[config.mk]
export PLATFORM = ihp-sg13g2
export DESIGN_NAME = bus_arbiter_2to1
export DESIGN_NICKNAME = d
export VERILOG_FILES = /design/src/rtl/bus_arbiter_2to1_pkg.sv /design/src/rtl/bus_arb_out_reg.sv /design/src/rtl/bus_arbiter_2to1.sv
export SDC_FILE = /design/constraint.sdc
export NUM_CORES = 1
export LEC_CHECK = 0
export ABC_AREA = 1
export BUFFER_PORTS_ARGS = -buffer_cell sg13g2_buf_2
export CAP_MARGIN = 20
export CORE_ASPECT_RATIO = 0.9
export CORE_MARGIN = 17
export CORE_UTILIZATION = 42
export CTS_CLUSTER_DIAMETER = 100
export DETAILED_ROUTE_END_ITERATION = 10
export PLACE_DENSITY_LB_ADDON = 0.2
export SLEW_MARGIN = 20
export SYNTH_ARGS = -nofsm -noshare
export SYNTH_HDL_FRONTEND = slang
export SYNTH_SLANG_ARGS = --single-unit
[constraint.sdc]
create_clock -name clk -period 1.1 [get_ports clk]
set_clock_uncertainty 0.05 [all_clocks]
set_input_delay 0.11 -clock clk [delete_from_list [all_inputs] [get_ports clk]]
set_output_delay 0.11 -clock clk [all_outputs]
set_load 0.05 [all_outputs]
[src/rtl/bus_arbiter_2to1_pkg.sv]
// Shared encodings and the round-robin pick for the 2:1 packet arbiter.
// Used by bus_arbiter_2to1 and bus_arb_out_reg.
package bus_arbiter_2to1_pkg;

  localparam logic [1:0] ST_IDLE  = 2'd0;
  localparam logic [1:0] ST_BUSY0 = 2'd1;
  localparam logic [1:0] ST_BUSY1 = 2'd2;

  localparam logic GRANT_REQ0 = 1'b0;
  localparam logic GRANT_REQ1 = 1'b1;

  // On contention the requester that did not win last time is chosen.
  function automatic logic rr_pick(input logic v0, input logic v1, input logic last_grant);
    logic pick;
    if (v0 && v1) begin
      pick = ~last_grant;
    end else if (v1) begin
      pick = GRANT_REQ1;
    end else begin
      pick = GRANT_REQ0;
    end
    return pick;
  endfunction

endpackage

[src/rtl/bus_arb_out_reg.sv]
// One-entry valid/ready output slice holding {last, data}.
// A load always wins over a drain, so a simultaneous drain+load keeps the slice full.
module bus_arb_out_reg
  import bus_arbiter_2to1_pkg::*;
#(
  parameter int unsigned WIDTH = 32
) (
  input  logic             clk,
  input  logic             rst,
  input  logic             i_load,
  input  logic [WIDTH-1:0] i_data,
  input  logic             i_last,
  input  logic             i_ready,
  output logic             o_valid,
  output logic [WIDTH-1:0] o_data,
  output logic             o_last
);

  logic             r_valid;
  logic [WIDTH:0]   r_payload;

  // The caller only asserts i_load when the slot is free or draining, so the
  // payload is never overwritten while it is stalled.
  always_ff @(posedge clk or posedge rst) begin
    if (rst) begin
      r_valid   <= 1'b0;
      r_payload <= '0;
    end else if (i_load) begin
      r_valid   <= 1'b1;
      r_payload <= {i_last, i_data};
    end else if (i_ready) begin
      r_valid   <= 1'b0;
    end
  end

  assign o_valid = r_valid;
  assign o_data  = r_payload[WIDTH-1:0];
  assign o_last  = r_payload[WIDTH];

endmodule

[src/rtl/bus_arbiter_2to1.sv]
// Round-robin 2:1 packet arbiter with grant locked until the last beat is accepted.
// Optional per-requester packet grant counters: define ARB_GRANT_CNT_EN.
module bus_arbiter_2to1
  import bus_arbiter_2to1_pkg::*;
#(
  parameter int unsigned WIDTH = 32,
  parameter int unsigned CNT_W = 16
) (
  input  logic             clk,
  input  logic             rst,
  input  logic             req0_valid,
  input  logic [WIDTH-1:0] req0_data,
  input  logic             req0_last,
  output logic             req0_ready,
  input  logic             req1_valid,
  input  logic [WIDTH-1:0] req1_data,
  input  logic             req1_last,
  output logic             req1_ready,
  output logic             out_valid,
  output logic [WIDTH-1:0] out_data,
  output logic             out_last,
  input  logic             out_ready,
  output logic             sel,
  output logic             busy
`ifdef ARB_GRANT_CNT_EN
  ,
  output logic [CNT_W-1:0] grant0_cnt,
  output logic [CNT_W-1:0] grant1_cnt
`endif
);

  logic [1:0]       r_state;
  logic [1:0]       w_state_d;
  logic             r_sel;
  logic             r_busy;
  logic             r_last_grant;

  logic             w_slot_free;
  logic             w_acc0;
  logic             w_acc1;
  logic             w_load;
  logic [WIDTH-1:0] w_load_data;
  logic             w_load_last;
  logic             w_start;
  logic             w_pick;

  // Ready depends only on state and out_ready, never on req*_valid.
  assign w_slot_free = ~out_valid | out_ready;
  assign req0_ready  = (r_state == ST_BUSY0) & w_slot_free;
  assign req1_ready  = (r_state == ST_BUSY1) & w_slot_free;

  assign w_acc0 = req0_valid & req0_ready;
  assign w_acc1 = req1_valid & req1_ready;
  assign w_load = w_acc0 | w_acc1;

  assign w_load_data = (r_state == ST_BUSY1) ? req1_data : req0_data;
  assign w_load_last = (r_state == ST_BUSY1) ? req1_last : req0_last;

  assign w_start = (r_state == ST_IDLE) & (req0_valid | req1_valid);
  assign w_pick  = rr_pick(req0_valid, req1_valid, r_last_grant);

  always_comb begin
    w_state_d = r_state;
    case (r_state)
      ST_IDLE: begin
        if (w_start) begin
          w_state_d = (w_pick == GRANT_REQ1) ? ST_BUSY1 : ST_BUSY0;
        end
      end
      ST_BUSY0: begin
        if (w_acc0 && req0_last) begin
          w_state_d = ST_IDLE;
        end
      end
      ST_BUSY1: begin
        if (w_acc1 && req1_last) begin
          w_state_d = ST_IDLE;
        end
      end
      default: w_state_d = ST_IDLE;
    endcase
  end

  // last_grant resets to REQ1 so that REQ0 wins the first contended arbitration.
  always_ff @(posedge clk or posedge rst) begin
    if (rst) begin
      r_state      <= ST_IDLE;
      r_sel        <= GRANT_REQ0;
      r_busy       <= 1'b0;
      r_last_grant <= GRANT_REQ1;
    end else begin
      r_state <= w_state_d;
      if (w_start) begin
        r_sel        <= w_pick;
        r_busy       <= 1'b1;
        r_last_grant <= w_pick;
      end else if (w_load && w_load_last) begin
        r_busy <= 1'b0;
      end
    end
  end

  assign sel  = r_sel;
  assign busy = r_busy;

`ifdef ARB_GRANT_CNT_EN
  logic [CNT_W-1:0] r_grant0_cnt;
  logic [CNT_W-1:0] r_grant1_cnt;

  always_ff @(posedge clk or posedge rst) begin
    if (rst) begin
      r_grant0_cnt <= '0;
      r_grant1_cnt <= '0;
    end else if (w_start) begin
      if (w_pick == GRANT_REQ1) begin
        r_grant1_cnt <= r_grant1_cnt + 1'b1;
      end else begin
        r_grant0_cnt <= r_grant0_cnt + 1'b1;
      end
    end
  end

  assign grant0_cnt = r_grant0_cnt;
  assign grant1_cnt = r_grant1_cnt;
`else
  logic [CNT_W-1:0] w_unused_cnt;
  assign w_unused_cnt = '0;
`endif

  bus_arb_out_reg #(
    .WIDTH (WIDTH)
  ) u_out_reg (
    .clk     (clk),
    .rst     (rst),
    .i_load  (w_load),
    .i_data  (w_load_data),
    .i_last  (w_load_last),
    .i_ready (out_ready),
    .o_valid (out_valid),
    .o_data  (out_data),
    .o_last  (out_last)
  );

endmodule
==> flow_summary_export.csv, run 1 <==
group,metric,value,unit
floorplanning,die_h,121.0,um
drt,antenna_left,0,
floorplanning,io_pins,109,
worst_setup_path,path_cells,"inv_4 -> nor2_2 -> nand3_1 -> nand2_2 -> buf_8 -> buf_2 -> nor2_1 -> a21oi_1",
worst_setup_path,cp.buffers_inverters,3,
sta,fin_crit_sh,0.9627,
floorplanning,initial_core_util,0.4420,
clocking,clk_pin_slew,0.04,ns
place,pre_cts_ws,0.03229,ns
sta,drv_fanout,0,
power,design_power_total,6.947,mW
clocking,clkLatencyLatePin,0.22,ns
hold_path,hold_class,"input pin to flip-flop",
logic_synthesis,ys_ff_latch,39,
clocking,tritoncts,"built",
finish,final_common_cell,"buf_2",
drt,via_count,1862,
clocking,hold_buffers,0,
clocking,cts_buffer_depth,2,
global_routing,grt_pass1_wl,12.20,mm
place,placed_cells,352,
clocking,cts_root_buf,"buf_4",
place,place_hpwl,6.505,mm
run_status,outcome,"finished, final reports clean",
place,dpl-instance-area,4688,um^2
finish,multi_input_area,1384,um^2
drt,via_per_inst,5.046,
global_routing,gr-total-overflow,0,
finish,final-instance-count-excl-fill,369,
sta,rsz0062_at_grt,"yes",
worst_setup_path,worst-r2r-cell-count,8,
global_routing,antenna_found_initial,0,
power,p_per_area,1393,nW/um^2
finish,layout_common_cells,"110 x buf_2, 36 x a21oi_1, 36 x dfrbpq_1, 35 x o21ai_1",
sta,setup_viol,0,
logic_synthesis,syn_area_per_cell,15.97,um^2
logic_synthesis,synth.distinct_cells,18,
logic_synthesis,syn-instance-count,221,
finish,drive_gt1_frac,0.3875,
place,io_buffers,108,
place,gp_congestion,0.5438,
sta,slew_headroom,0.9120,
worst_setup_path,critPathLaunchType,"flip-flop",
drt,first_pass_iters,6,
finish,n_antenna_cell,0,
worst_setup_path,crit_family,"simple AND/OR/NAND/NOR gates",
sta,min_period,1.059,ns
power,p_leak,226.8,nW
finish,nets,441,
clocking,cts.sinks,39,
job,drv_cap,0,
floorplanning,die_w,130.6,um
finish,fin_area,4986,um^2
floorplanning,tap_cells,0,
logic_synthesis,syn-cell-area,3529,um^2
drt,routed_wirelength,8.062,mm
worst_setup_path,cp.arrival,1.10,ns
global_routing,grt_max_degree,9,
clocking,cts_buffers,9,
finish,syn_to_final_growth,41.29,%
sta,hold_viol,0,
drt,wl_per_cell,21.85,um
finish,seqCellArea,1916,um^2
hold_path,hold_depth,3,
logic_synthesis,syn_nets,292,
worst_setup_path,end_kind,"flip-flop",
worst_setup_path,cp_slowest_stage_delay,0.21,ns
sta,slew_violations,0,
clocking,ctsHtreeMaxLevel,3,
sta,fmax,944.4,MHz
worst_setup_path,worstPathRequired,1.15,ns
floorplanning,num_rows,22,
drt,drc_errors,0,
sta,finalSetupTns,0,ns
global_routing,grt_pass1_vias,1997,
power,peakVddDrop,0.009174,V
sta,tightest_slew,0.2206,ns
worst_setup_path,critPathSlowestCell,"dfrbpq_2",
global_routing,track_usage,0.07083,
worst_setup_path,path_depth,8,
floorplanning,dieArea,15800,um^2
drt,drt_iter0_drc,45,
logic_synthesis,yosys_warnings,1,
worst_setup_path,path_class,"flip-flop to flip-flop",
floorplanning,coreArea,7983,um^2
worst_setup_path,cp_max_fo,7,
finish,fillCellCount,423,
logic_synthesis,ys_seq_area_frac,0.5414,
sta,setup_ws,0.04108,ns
## where the power goes
group | switching [mW] | total [mW] | internal (mW)
combinational | 2.10 | 3.27 | 1.17
sequential | 0.233 | 3.07 | 2.84
clock | 0.302 | 0.604 | 0.302
total | 2.63 | 6.95 | 4.31
## tightest hold or removal path, cell delays in order
cell     delay [ns]
buf_2          0.06
o21ai_1        0.09
a21oi_1        0.05
## routing by layer
metal   global-route usage  up-vias  wire length [um]
Metal3              0.1230        9              3893
Metal1                   -     1058                 -
Metal2              0.1665      795              4134
Metal4                   0        0                33
Metal5                   0        -                 0
## registers in the layout, indices dropped and copies added, names as in the netlist
signal / count
busy: 1
r_last_grant: 1
u_out_reg.o_valid: 1
sel: 1
r_state: 2
u_out_reg.r_payload: 33
## Yosys cell counts
| cell type | number | area share |
|---|---|---|
| a21oi_1 | 37 | 0.095 |
| buf_1 | 6 | 0.012 |
| nor2_2 | 2 | 0.0062 |
| buf_8 | 5 | 0.033 |
| buf_2 | 2 | 0.0051 |
| nand3_1 | 3 | 0.0077 |
| nand2_1 | 8 | 0.016 |
| inv_2 | 1 | 0.0021 |
| nor2_1 | 35 | 0.072 |
| o21ai_1 | 35 | 0.090 |
| nand2b_1 | 32 | 0.082 |
| nor2b_1 | 1 | 0.0026 |
| inv_1 | 9 | 0.014 |
| dfrbpq_1 | 39 | 0.54 |
| a21o_1 | 1 | 0.0036 |
| and2_1 | 1 | 0.0026 |
| buf_4 | 1 | 0.0041 |
| nand2_2 | 3 | 0.0093 |
## through the flow
| stage | utilization | hold slack, ns |
|---|---|---|
| after floorplan | - | 0.2200 |
| after global placement | 0.5873 | 0.2312 |
| after detailed placement | 0.5873 | 0.2445 |
| after CTS | 0.6061 | 0.05164 |
| after global routing | 0.6245 | 0.04292 |
| final | 0.6245 | 0.06423 |
## layout make-up
| type | count | share of cell area |
|---|---|---|
| flip-flops and latches | 39 | 0.3843 |
| repair buffers | 152 | 0.2988 |
| multi-input cells | 158 | 0.2777 |
| clock buffers | 9 | 0.02620 |
| inverters | 10 | 0.01201 |
| clock inverters | 1 | 0.001092 |
## repair_timing
| item | in CTS | in global routing |
|---|---|---|
| pin swaps | 0 | 3 |
| setup endpoints to repair | 1 | 30 |
| resized for setup | 5 | 14 |
| setup buffers | 0 | 8 |
| endpoints found under the hold margin | 0 | 0 |
## final timing paths
path	end	from	slack [ns]
hold / removal	u_out_reg.r_payload[5]	req1_data[5]	0.06
setup / recovery	u_out_reg.r_payload[4]	r_state[0]	0.04
setup reg to reg	u_out_reg.r_payload[4]	r_state[0]	0.04
hold reg to reg	u_out_reg.r_payload[16]	u_out_reg.r_payload[16]	0.25
max in group asynchronous	u_out_reg.r_payload[27]	rst	0.48
min in group asynchronous	u_out_reg.r_payload[4]	rst	0.22
## logic make-up after synthesis
group,synth area share
simple gates,0.1990
buf+inv,0.07095
compound gates,0.1887
flops,0.5414
Power figures use the tool's default switching activity.
==> run 2: changes to the inputs <==
- CORE_ASPECT_RATIO: 0.9 -> 1.75
==> run 2 against run 1 <==
Against the previous run:
- non-clock buffer count down 9
- register-to-register slack improved by 0.05 ns
- maximum frequency increased by 4.7%
- clock-buffer cell count stayed put
- first-iteration DRC count rose to 2.8 times the previous value
- wire length rose by 0.57%
- via count shrank 2.0%
- flip-flop and latch count unchanged
- power fell by 3.3%
- sequential share of layout area grew 1.1 points
- core utilization decreased by 2.2 points
==> flow_summary_export.csv, run 2 (synthesis gave the netlist of run 1 again) <==
group,metric,value,unit
run_status,outcome,"finished, final reports clean",
drt,wl_metal3,3.097,mm
sta,setup_viol,0,
clocking,cts_root_buf,"buf_4",
finish,n_antenna_cell,0,
finish,reg_top3,"u_out_reg.r_payload (33), r_state (2)",
worst_setup_path,startpoint,"r_state[0]",
worst_setup_path,cp.arrival,1.05,ns
drt,via_per_inst,5.069,
clocking,cts_buffers,9,
place,placed_cells,347,
power,peakVddDrop,0.01347,V
sta,setup_ws,0.08824,ns
power,p_seq_frac,0.454,
finish,fillCellCount,474,
floorplanning,coreArea,8043,um^2
power,design_power_total,6.719,mW
finish,syn_to_final_growth,37.33,%
sta,slew_headroom,0.9123,
global_routing,grt_pass1_wl,12.28,mm
worst_setup_path,worstPathRequired,1.14,ns
power,clkPwrFrac,0.089,
floorplanning,num_rows,31,
worst_setup_path,end_kind,"flip-flop",
global_routing,track_usage,0.07245,
hold_path,hold_class,"input pin to flip-flop",
drt,wl_metal4,139,um
clocking,tritoncts,"built",
power,p_leak,226.4,nW
drt,drc_errors,0,
clocking,hold_buffers,0,
drt,antenna_left,0,
floorplanning,io_pins,109,
global_routing,gr-total-overflow,0,
sta,fmax,988.4,MHz
floorplanning,dieArea,16040,um^2
sta,min_period,1.012,ns
drt,routed_wirelength,8.108,mm
clocking,cts_buffer_depth,2,
place,pre_cts_ws,0.03485,ns
power,switchingPower,2.549,mW
finish,final_common_cell,"buf_2",
sta,slew_violations,0,
hold_path,min_from,"req1_data[30]",
finish,layout_common_cells,"119 x buf_2, 37 x a21oi_1, 37 x dfrbpq_1, 35 x nor2_1, 35 x o21ai_1",
finish,fin_area,4846,um^2
floorplanning,die_h,155.3,um
power,power_frac_comb,0.457,
global_routing,grt_max_degree,9,
worst_setup_path,cp_max_fo,8,
drt,drt_iter0_drc,124,
global_routing,antenna_found_initial,0,
global_routing,grt_pass1_vias,1853,
place,place_hpwl,6.766,mm
place,io_buffers,108,
sta,fin_crit_sh,0.9198,
sta,hold_viol,0,
worst_setup_path,path_class,"flip-flop to flip-flop",
floorplanning,initial_core_util,0.4388,
floorplanning,tap_cells,0,
sta,tightest_slew,0.2198,ns
clocking,clk_pin_slew,0.04,ns
drt,wirelength_metal2,4.871,mm
finish,drive_gt1_frac,0.4056,
drt,first_pass_iters,4,
job,drv_cap,0,
power,p_int,4.170,mW
floorplanning,die_w,103.3,um
sta,finalSetupTns,0,ns
finish,largest_reg_flops,33,
power,swShare,0.3794,
sta,drv_fanout,0,
clocking,ctsHtreeMaxLevel,3,
finish,final-instance-count-excl-fill,360,
clocking,cts.sinks,39,
sta,rsz0062_at_grt,"no",
drt,wl_per_cell,22.52,um
power,p_per_area,1386,nW/um^2
clocking,clkLatencyLatePin,0.22,ns
drt,via_count,1825,
finish,nets,432,
place,gp_congestion,0.5537,
finish,top_register,"u_out_reg.r_payload",
worst_setup_path,critPathLaunchType,"flip-flop",
worst_setup_path,r2r_start,"r_state[0]",
place,dpl-instance-area,4652,um^2
-- run 2: cell count changes in the layout (fill, tap and decap cells not counted), sizes merged --
cell and delta:
buf -9
-- run 2: power groups by stage --
stage	logic (mW)	registers, mW	clock network [mW]
2_1_floorplan	1.14	4.03	0
3_3_place_gp	2.99	3.06	0
3_5_place_dp	3.05	3.06	0
4_1_cts	3.06	3.05	0.612
5_1_grt	3.36	3.11	0.667
6_report	3.07	3.05	0.597
-- run 2: path summary, 6_finish.rpt --
path	endpoint	slack (ns)	cells past startpoint
max in group asynchronous	u_out_reg.r_payload[19]	0.52	3
worst max-delay path	u_out_reg.r_payload[10]	0.09	8
worst min-delay path	u_out_reg.r_payload[30]	0.07	3
worst max register to register	u_out_reg.r_payload[10]	0.09	8
min in group asynchronous	u_out_reg.r_payload[12]	0.20	2
worst min register to register	busy	0.24	2
-- run 2: what timing repair did --
| item | 4_1_cts | 5_1_grt |
|---|---|---|
| pin swaps | 1 | 1 |
| resized for setup | 0 | 12 |
| endpoints found under the hold margin | 0 | 0 |
| setup buffers | 2 | 1 |
| endpoints found under the setup margin | 1 | 34 |
-- run 2: per-stage QoR --
| step | hold slack (ns) | util |
|---|---|---|
| 4_1_cts | 0.05449 | 0.5971 |
| 2_1_floorplan | 0.2200 | - |
| 6_report | 0.06631 | 0.6025 |
| 3_3_place_gp | 0.2311 | 0.5784 |
| 3_5_place_dp | 0.2354 | 0.5784 |
| 5_1_grt | 0.05133 | 0.6025 |
-- run 2: layer usage --
layer,track usage,up-vias,part of all wire
Metal4,0,0,0.017
Metal5,0,-,0
Metal1,-,1040,-
Metal2,0.2056,756,0.60
Metal3,0.09885,29,0.38
-- run 2: cell type report --
| class | count | area [um^2] | share of cell area |
|---|---|---|---|
| clock buffers | 9 | 130.6 | 0.02696 |
| repair buffers | 143 | 1372 | 0.2830 |
| flip-flops and latches | 39 | 1914 | 0.3950 |
| clock inverters | 1 | 5.443 | 0.001123 |
| inverters | 10 | 56.25 | 0.01161 |
| multi-input cells | 158 | 1368 | 0.2823 |
-- run 2: worst max-delay path, cell delays in order (launching register included) --
cell,delay (ns)
dfrbpq_2,0.20
inv_2,0.04
nor2_2,0.07
nand3_1,0.14
nand2_2,0.08
buf_8,0.09
buf_4,0.10
nor2_1,0.04
a21oi_1,0.07
==> run 3: changes to the inputs <==
- ABC_AREA: 1 -> unset
- CORE_UTILIZATION: 42 -> 43
==> run 3 against run 2 <==
Against the previous run:
- largest cell class unchanged
- critical endpoint is now u_out_reg.r_payload[21]
- via count fell by 21%
- clock-buffer cell count is the same
- setup slack got worse by 0.039 ns
- power is 9.8% higher
- highest routed layer unchanged
- final cell count is 22% lower
- critical path type unchanged
==> flow_summary_export.csv, run 3 <==
group,metric,value,unit
logic_synthesis,synth.area.top_cells,"dfrbpq_1 52%, mux2_1 30%, buf_16 3.7%, buf_8 3.2%, mux2_2 2.7%",
power,p_seq_frac,0.425,
clocking,ctsHtreeMaxLevel,3,
worst_setup_path,crit_top_cell,"buf_1",
drt,wl_metal3,3.153,mm
sta,tightest_slew,0.2078,ns
logic_synthesis,synth.distinct_cells,21,
worst_setup_path,critPathSlowestCell,"dfrbpq_2",
finish,largest_reg_flops,33,
worst_setup_path,cp_max_fo,8,
floorplanning,initial_core_util,0.4518,
power,peakVddDrop,0.01159,V
global_routing,grt_max_degree,9,
drt,via_per_inst,5.106,
worst_setup_path,critPathLaunchType,"flip-flop",
power,switchingPower,2.474,mW
drt,wl_metal4,25,um
clocking,cts_buffers,9,
hold_path,hold_class,"input pin to flip-flop",
clocking,cts.sinks,39,
sta,slew_headroom,0.9171,
run_status,outcome,"finished, final reports clean",
logic_synthesis,syn-instance-count,144,
worst_setup_path,r2r_start,"r_state[0]",
floorplanning,coreArea,8099,um^2
power,clkPwrFrac,0.082,
worst_setup_path,end_kind,"flip-flop",
sta,whs,0.1102,ns
place,gp_congestion,0.5423,
finish,drive_gt1_frac,0.5142,
finish,final_common_cell,"buf_2",
logic_synthesis,ys_ff_latch,39,
global_routing,antenna_found_initial,0,
clocking,hold_buffers,0,
logic_synthesis,ys_seq_area_frac,0.5221,
worst_setup_path,cp.arrival,1.11,ns
logic_synthesis,synth_top_cell_by_area,"dfrbpq_1",
worst_setup_path,path_cells,"buf_1 -> nand3b_1 -> a21oi_2 -> buf_8 -> buf_1 -> mux2_1",
sta,drv_fanout,0,
worst_setup_path,crit_family,"buffers and inverters",
drt,wirelength_metal2,4.665,mm
logic_synthesis,synthFlopType,"dfrbpq_1",
sta,min_period,1.051,ns
floorplanning,die_h,156.0,um
sta,fin_crit_sh,0.9552,
sta,hold_viol,0,
power,p_per_area,1511,nW/um^2
drt,via_count,1440,
worst_setup_path,startpoint,"r_state[0]",
sta,fmax,951.7,MHz
sta,setup_viol,0,
worst_setup_path,path_class,"flip-flop to flip-flop",
drt,drc_errors,0,
global_routing,grt_pass1_wl,11.46,mm
worst_setup_path,worstPathRequired,1.16,ns
finish,top_register,"u_out_reg.r_payload",
clocking,clk_pin_slew,0.04,ns
clocking,cts_root_buf,"buf_4",
floorplanning,num_rows,31,
place,place_hpwl,6.594,mm
global_routing,track_usage,0.06820,
logic_synthesis,syn_area_per_cell,25.41,um^2
finish,syn_to_final_growth,33.37,%
global_routing,gr-total-overflow,0,
clocking,tritoncts,"built",
hold_path,min_from,"req0_data[20]",
drt,wl_per_cell,27.82,um
drt,drt_iter0_drc,49,
drt,first_pass_iters,4,
sta,slew_violations,0,
finish,reg_top3,"u_out_reg.r_payload (33), r_state (2)",
floorplanning,io_pins,109,
logic_synthesis,yosys_warnings,1,
power,design_power_total,7.376,mW
floorplanning,dieArea,16190,um^2
global_routing,grt_pass1_vias,1606,
logic_synthesis,synth_top_area_share,0.5221,
power,power_frac_comb,0.493,
clocking,clkLatencyLatePin,0.22,ns
worst_setup_path,cp_slowest_stage_delay,0.20,ns
power,p_int,4.901,mW
logic_synthesis,syn_nets,215,
worst_setup_path,cp.buffers_inverters,3,
finish,n_antenna_cell,0,
floorplanning,die_w,103.7,um
floorplanning,tap_cells,0,
sta,rsz0062_at_grt,"yes",
logic_synthesis,synth.most_common_cell,"mux2_1",
drt,antenna_left,0,
power,p_leak,237.4,nW
finish,layout_common_cells,"112 x buf_2, 61 x mux2_1, 37 x dfrbpq_1, 15 x buf_4, 13 x buf_1",
job,drv_cap,0,
place,io_buffers,108,
drt,routed_wirelength,7.845,mm
clocking,cts_buffer_depth,2,
logic_synthesis,syn-cell-area,3660,um^2
power,swShare,0.3354,
logic_synthesis,ys_top_cells_by_count,"61 x mux2_1, 39 x dfrbpq_1",
finish,nets,354,
==> run 3: cell types whose count changed after synthesis, moves of 6 or more <==
cell	previous run	this run
o21ai_1	35	1
mux2_1	0	61
nand2b_1	32	1
buf_1	6	0
inv_1	9	3
nor2_1	35	4
nand2_1	8	2
a21oi_1	37	5
==> run 3: repair_timing <==
item                                    4_1_cts  5_1_grt
endpoints found under the setup margin        1       10
pin swaps                                     0        0
gates resized for setup                       3       10
setup buffers                                 0        3
==> run 3: area by class of cell <==
| class | count | area (um^2) |
|---|---|---|
| fill | 432 | 3219 |
| sequential | 39 | 1914 |
| multi-input combinational | 93 | 1475 |
| timing repair buffer | 137 | 1339 |
| clock buffer | 9 | 130.6 |
| inverter | 3 | 16.33 |
| clock inverter | 1 | 5.443 |
==> run 3: cell families after synthesis <==
kind of cell / count (synthesis) / synth area share
flops: 39 / 0.5221
mux: 66 / 0.3297
buf+inv: 12 / 0.07784
simple gates: 19 / 0.04859
compound gates: 8 / 0.02180
==> run 3: power by group through the flow <==
stage | sequential [mW] | clock (mW) | combinational, mW
after CTS | 3.14 | 0.619 | 3.57
after detailed placement | 3.16 | 0 | 3.53
after global placement | 3.15 | 0 | 3.51
after floorplan | 4.19 | 0 | 1.76
final | 3.13 | 0.606 | 3.64
after global routing | 3.20 | 0.674 | 3.85
==> run 3: worst paths after layout <==
check	to	slack, ns	depth (start not counted)
worst min-delay path	u_out_reg.r_payload[20]	0.11	3
worst min register to register	sel	0.24	2
worst max register to register	u_out_reg.r_payload[21]	0.05	6
min in group asynchronous	u_out_reg.r_payload[1]	0.21	2
worst max-delay path	u_out_reg.r_payload[21]	0.05	6
max in group asynchronous	u_out_reg.r_payload[24]	0.58	3
==> run 3: metrics by stage <==
stage | utilization | std cells | setup TNS (ns) | setup slack, ns | instance area [um^2]
global route | 0.6026 | 282 | -0.08385 | -0.01316 | 4881
floorplan | - | 144 | 0 | 0.01905 | 3660
global placement | 0.5741 | 269 | 0 | 0.08485 | 4650
finish | 0.6026 | 282 | 0 | 0.04929 | 4881
detailed placement | 0.5741 | 269 | 0 | 0.05388 | 4650
CTS | 0.5932 | 279 | 0 | 0.001264 | 4805
==> run 3: worst min-delay path, cell delays in order <==
cell and delay (ns):
buf_2 0.05, mux2_1 0.08, mux2_1 0.08
==> run 3: routing by layer <==
metal   global-route usage  part of all wire
Metal4                   0            0.0032
Metal3             0.09625              0.40
Metal2              0.1890              0.59
Metal5                   0                 0
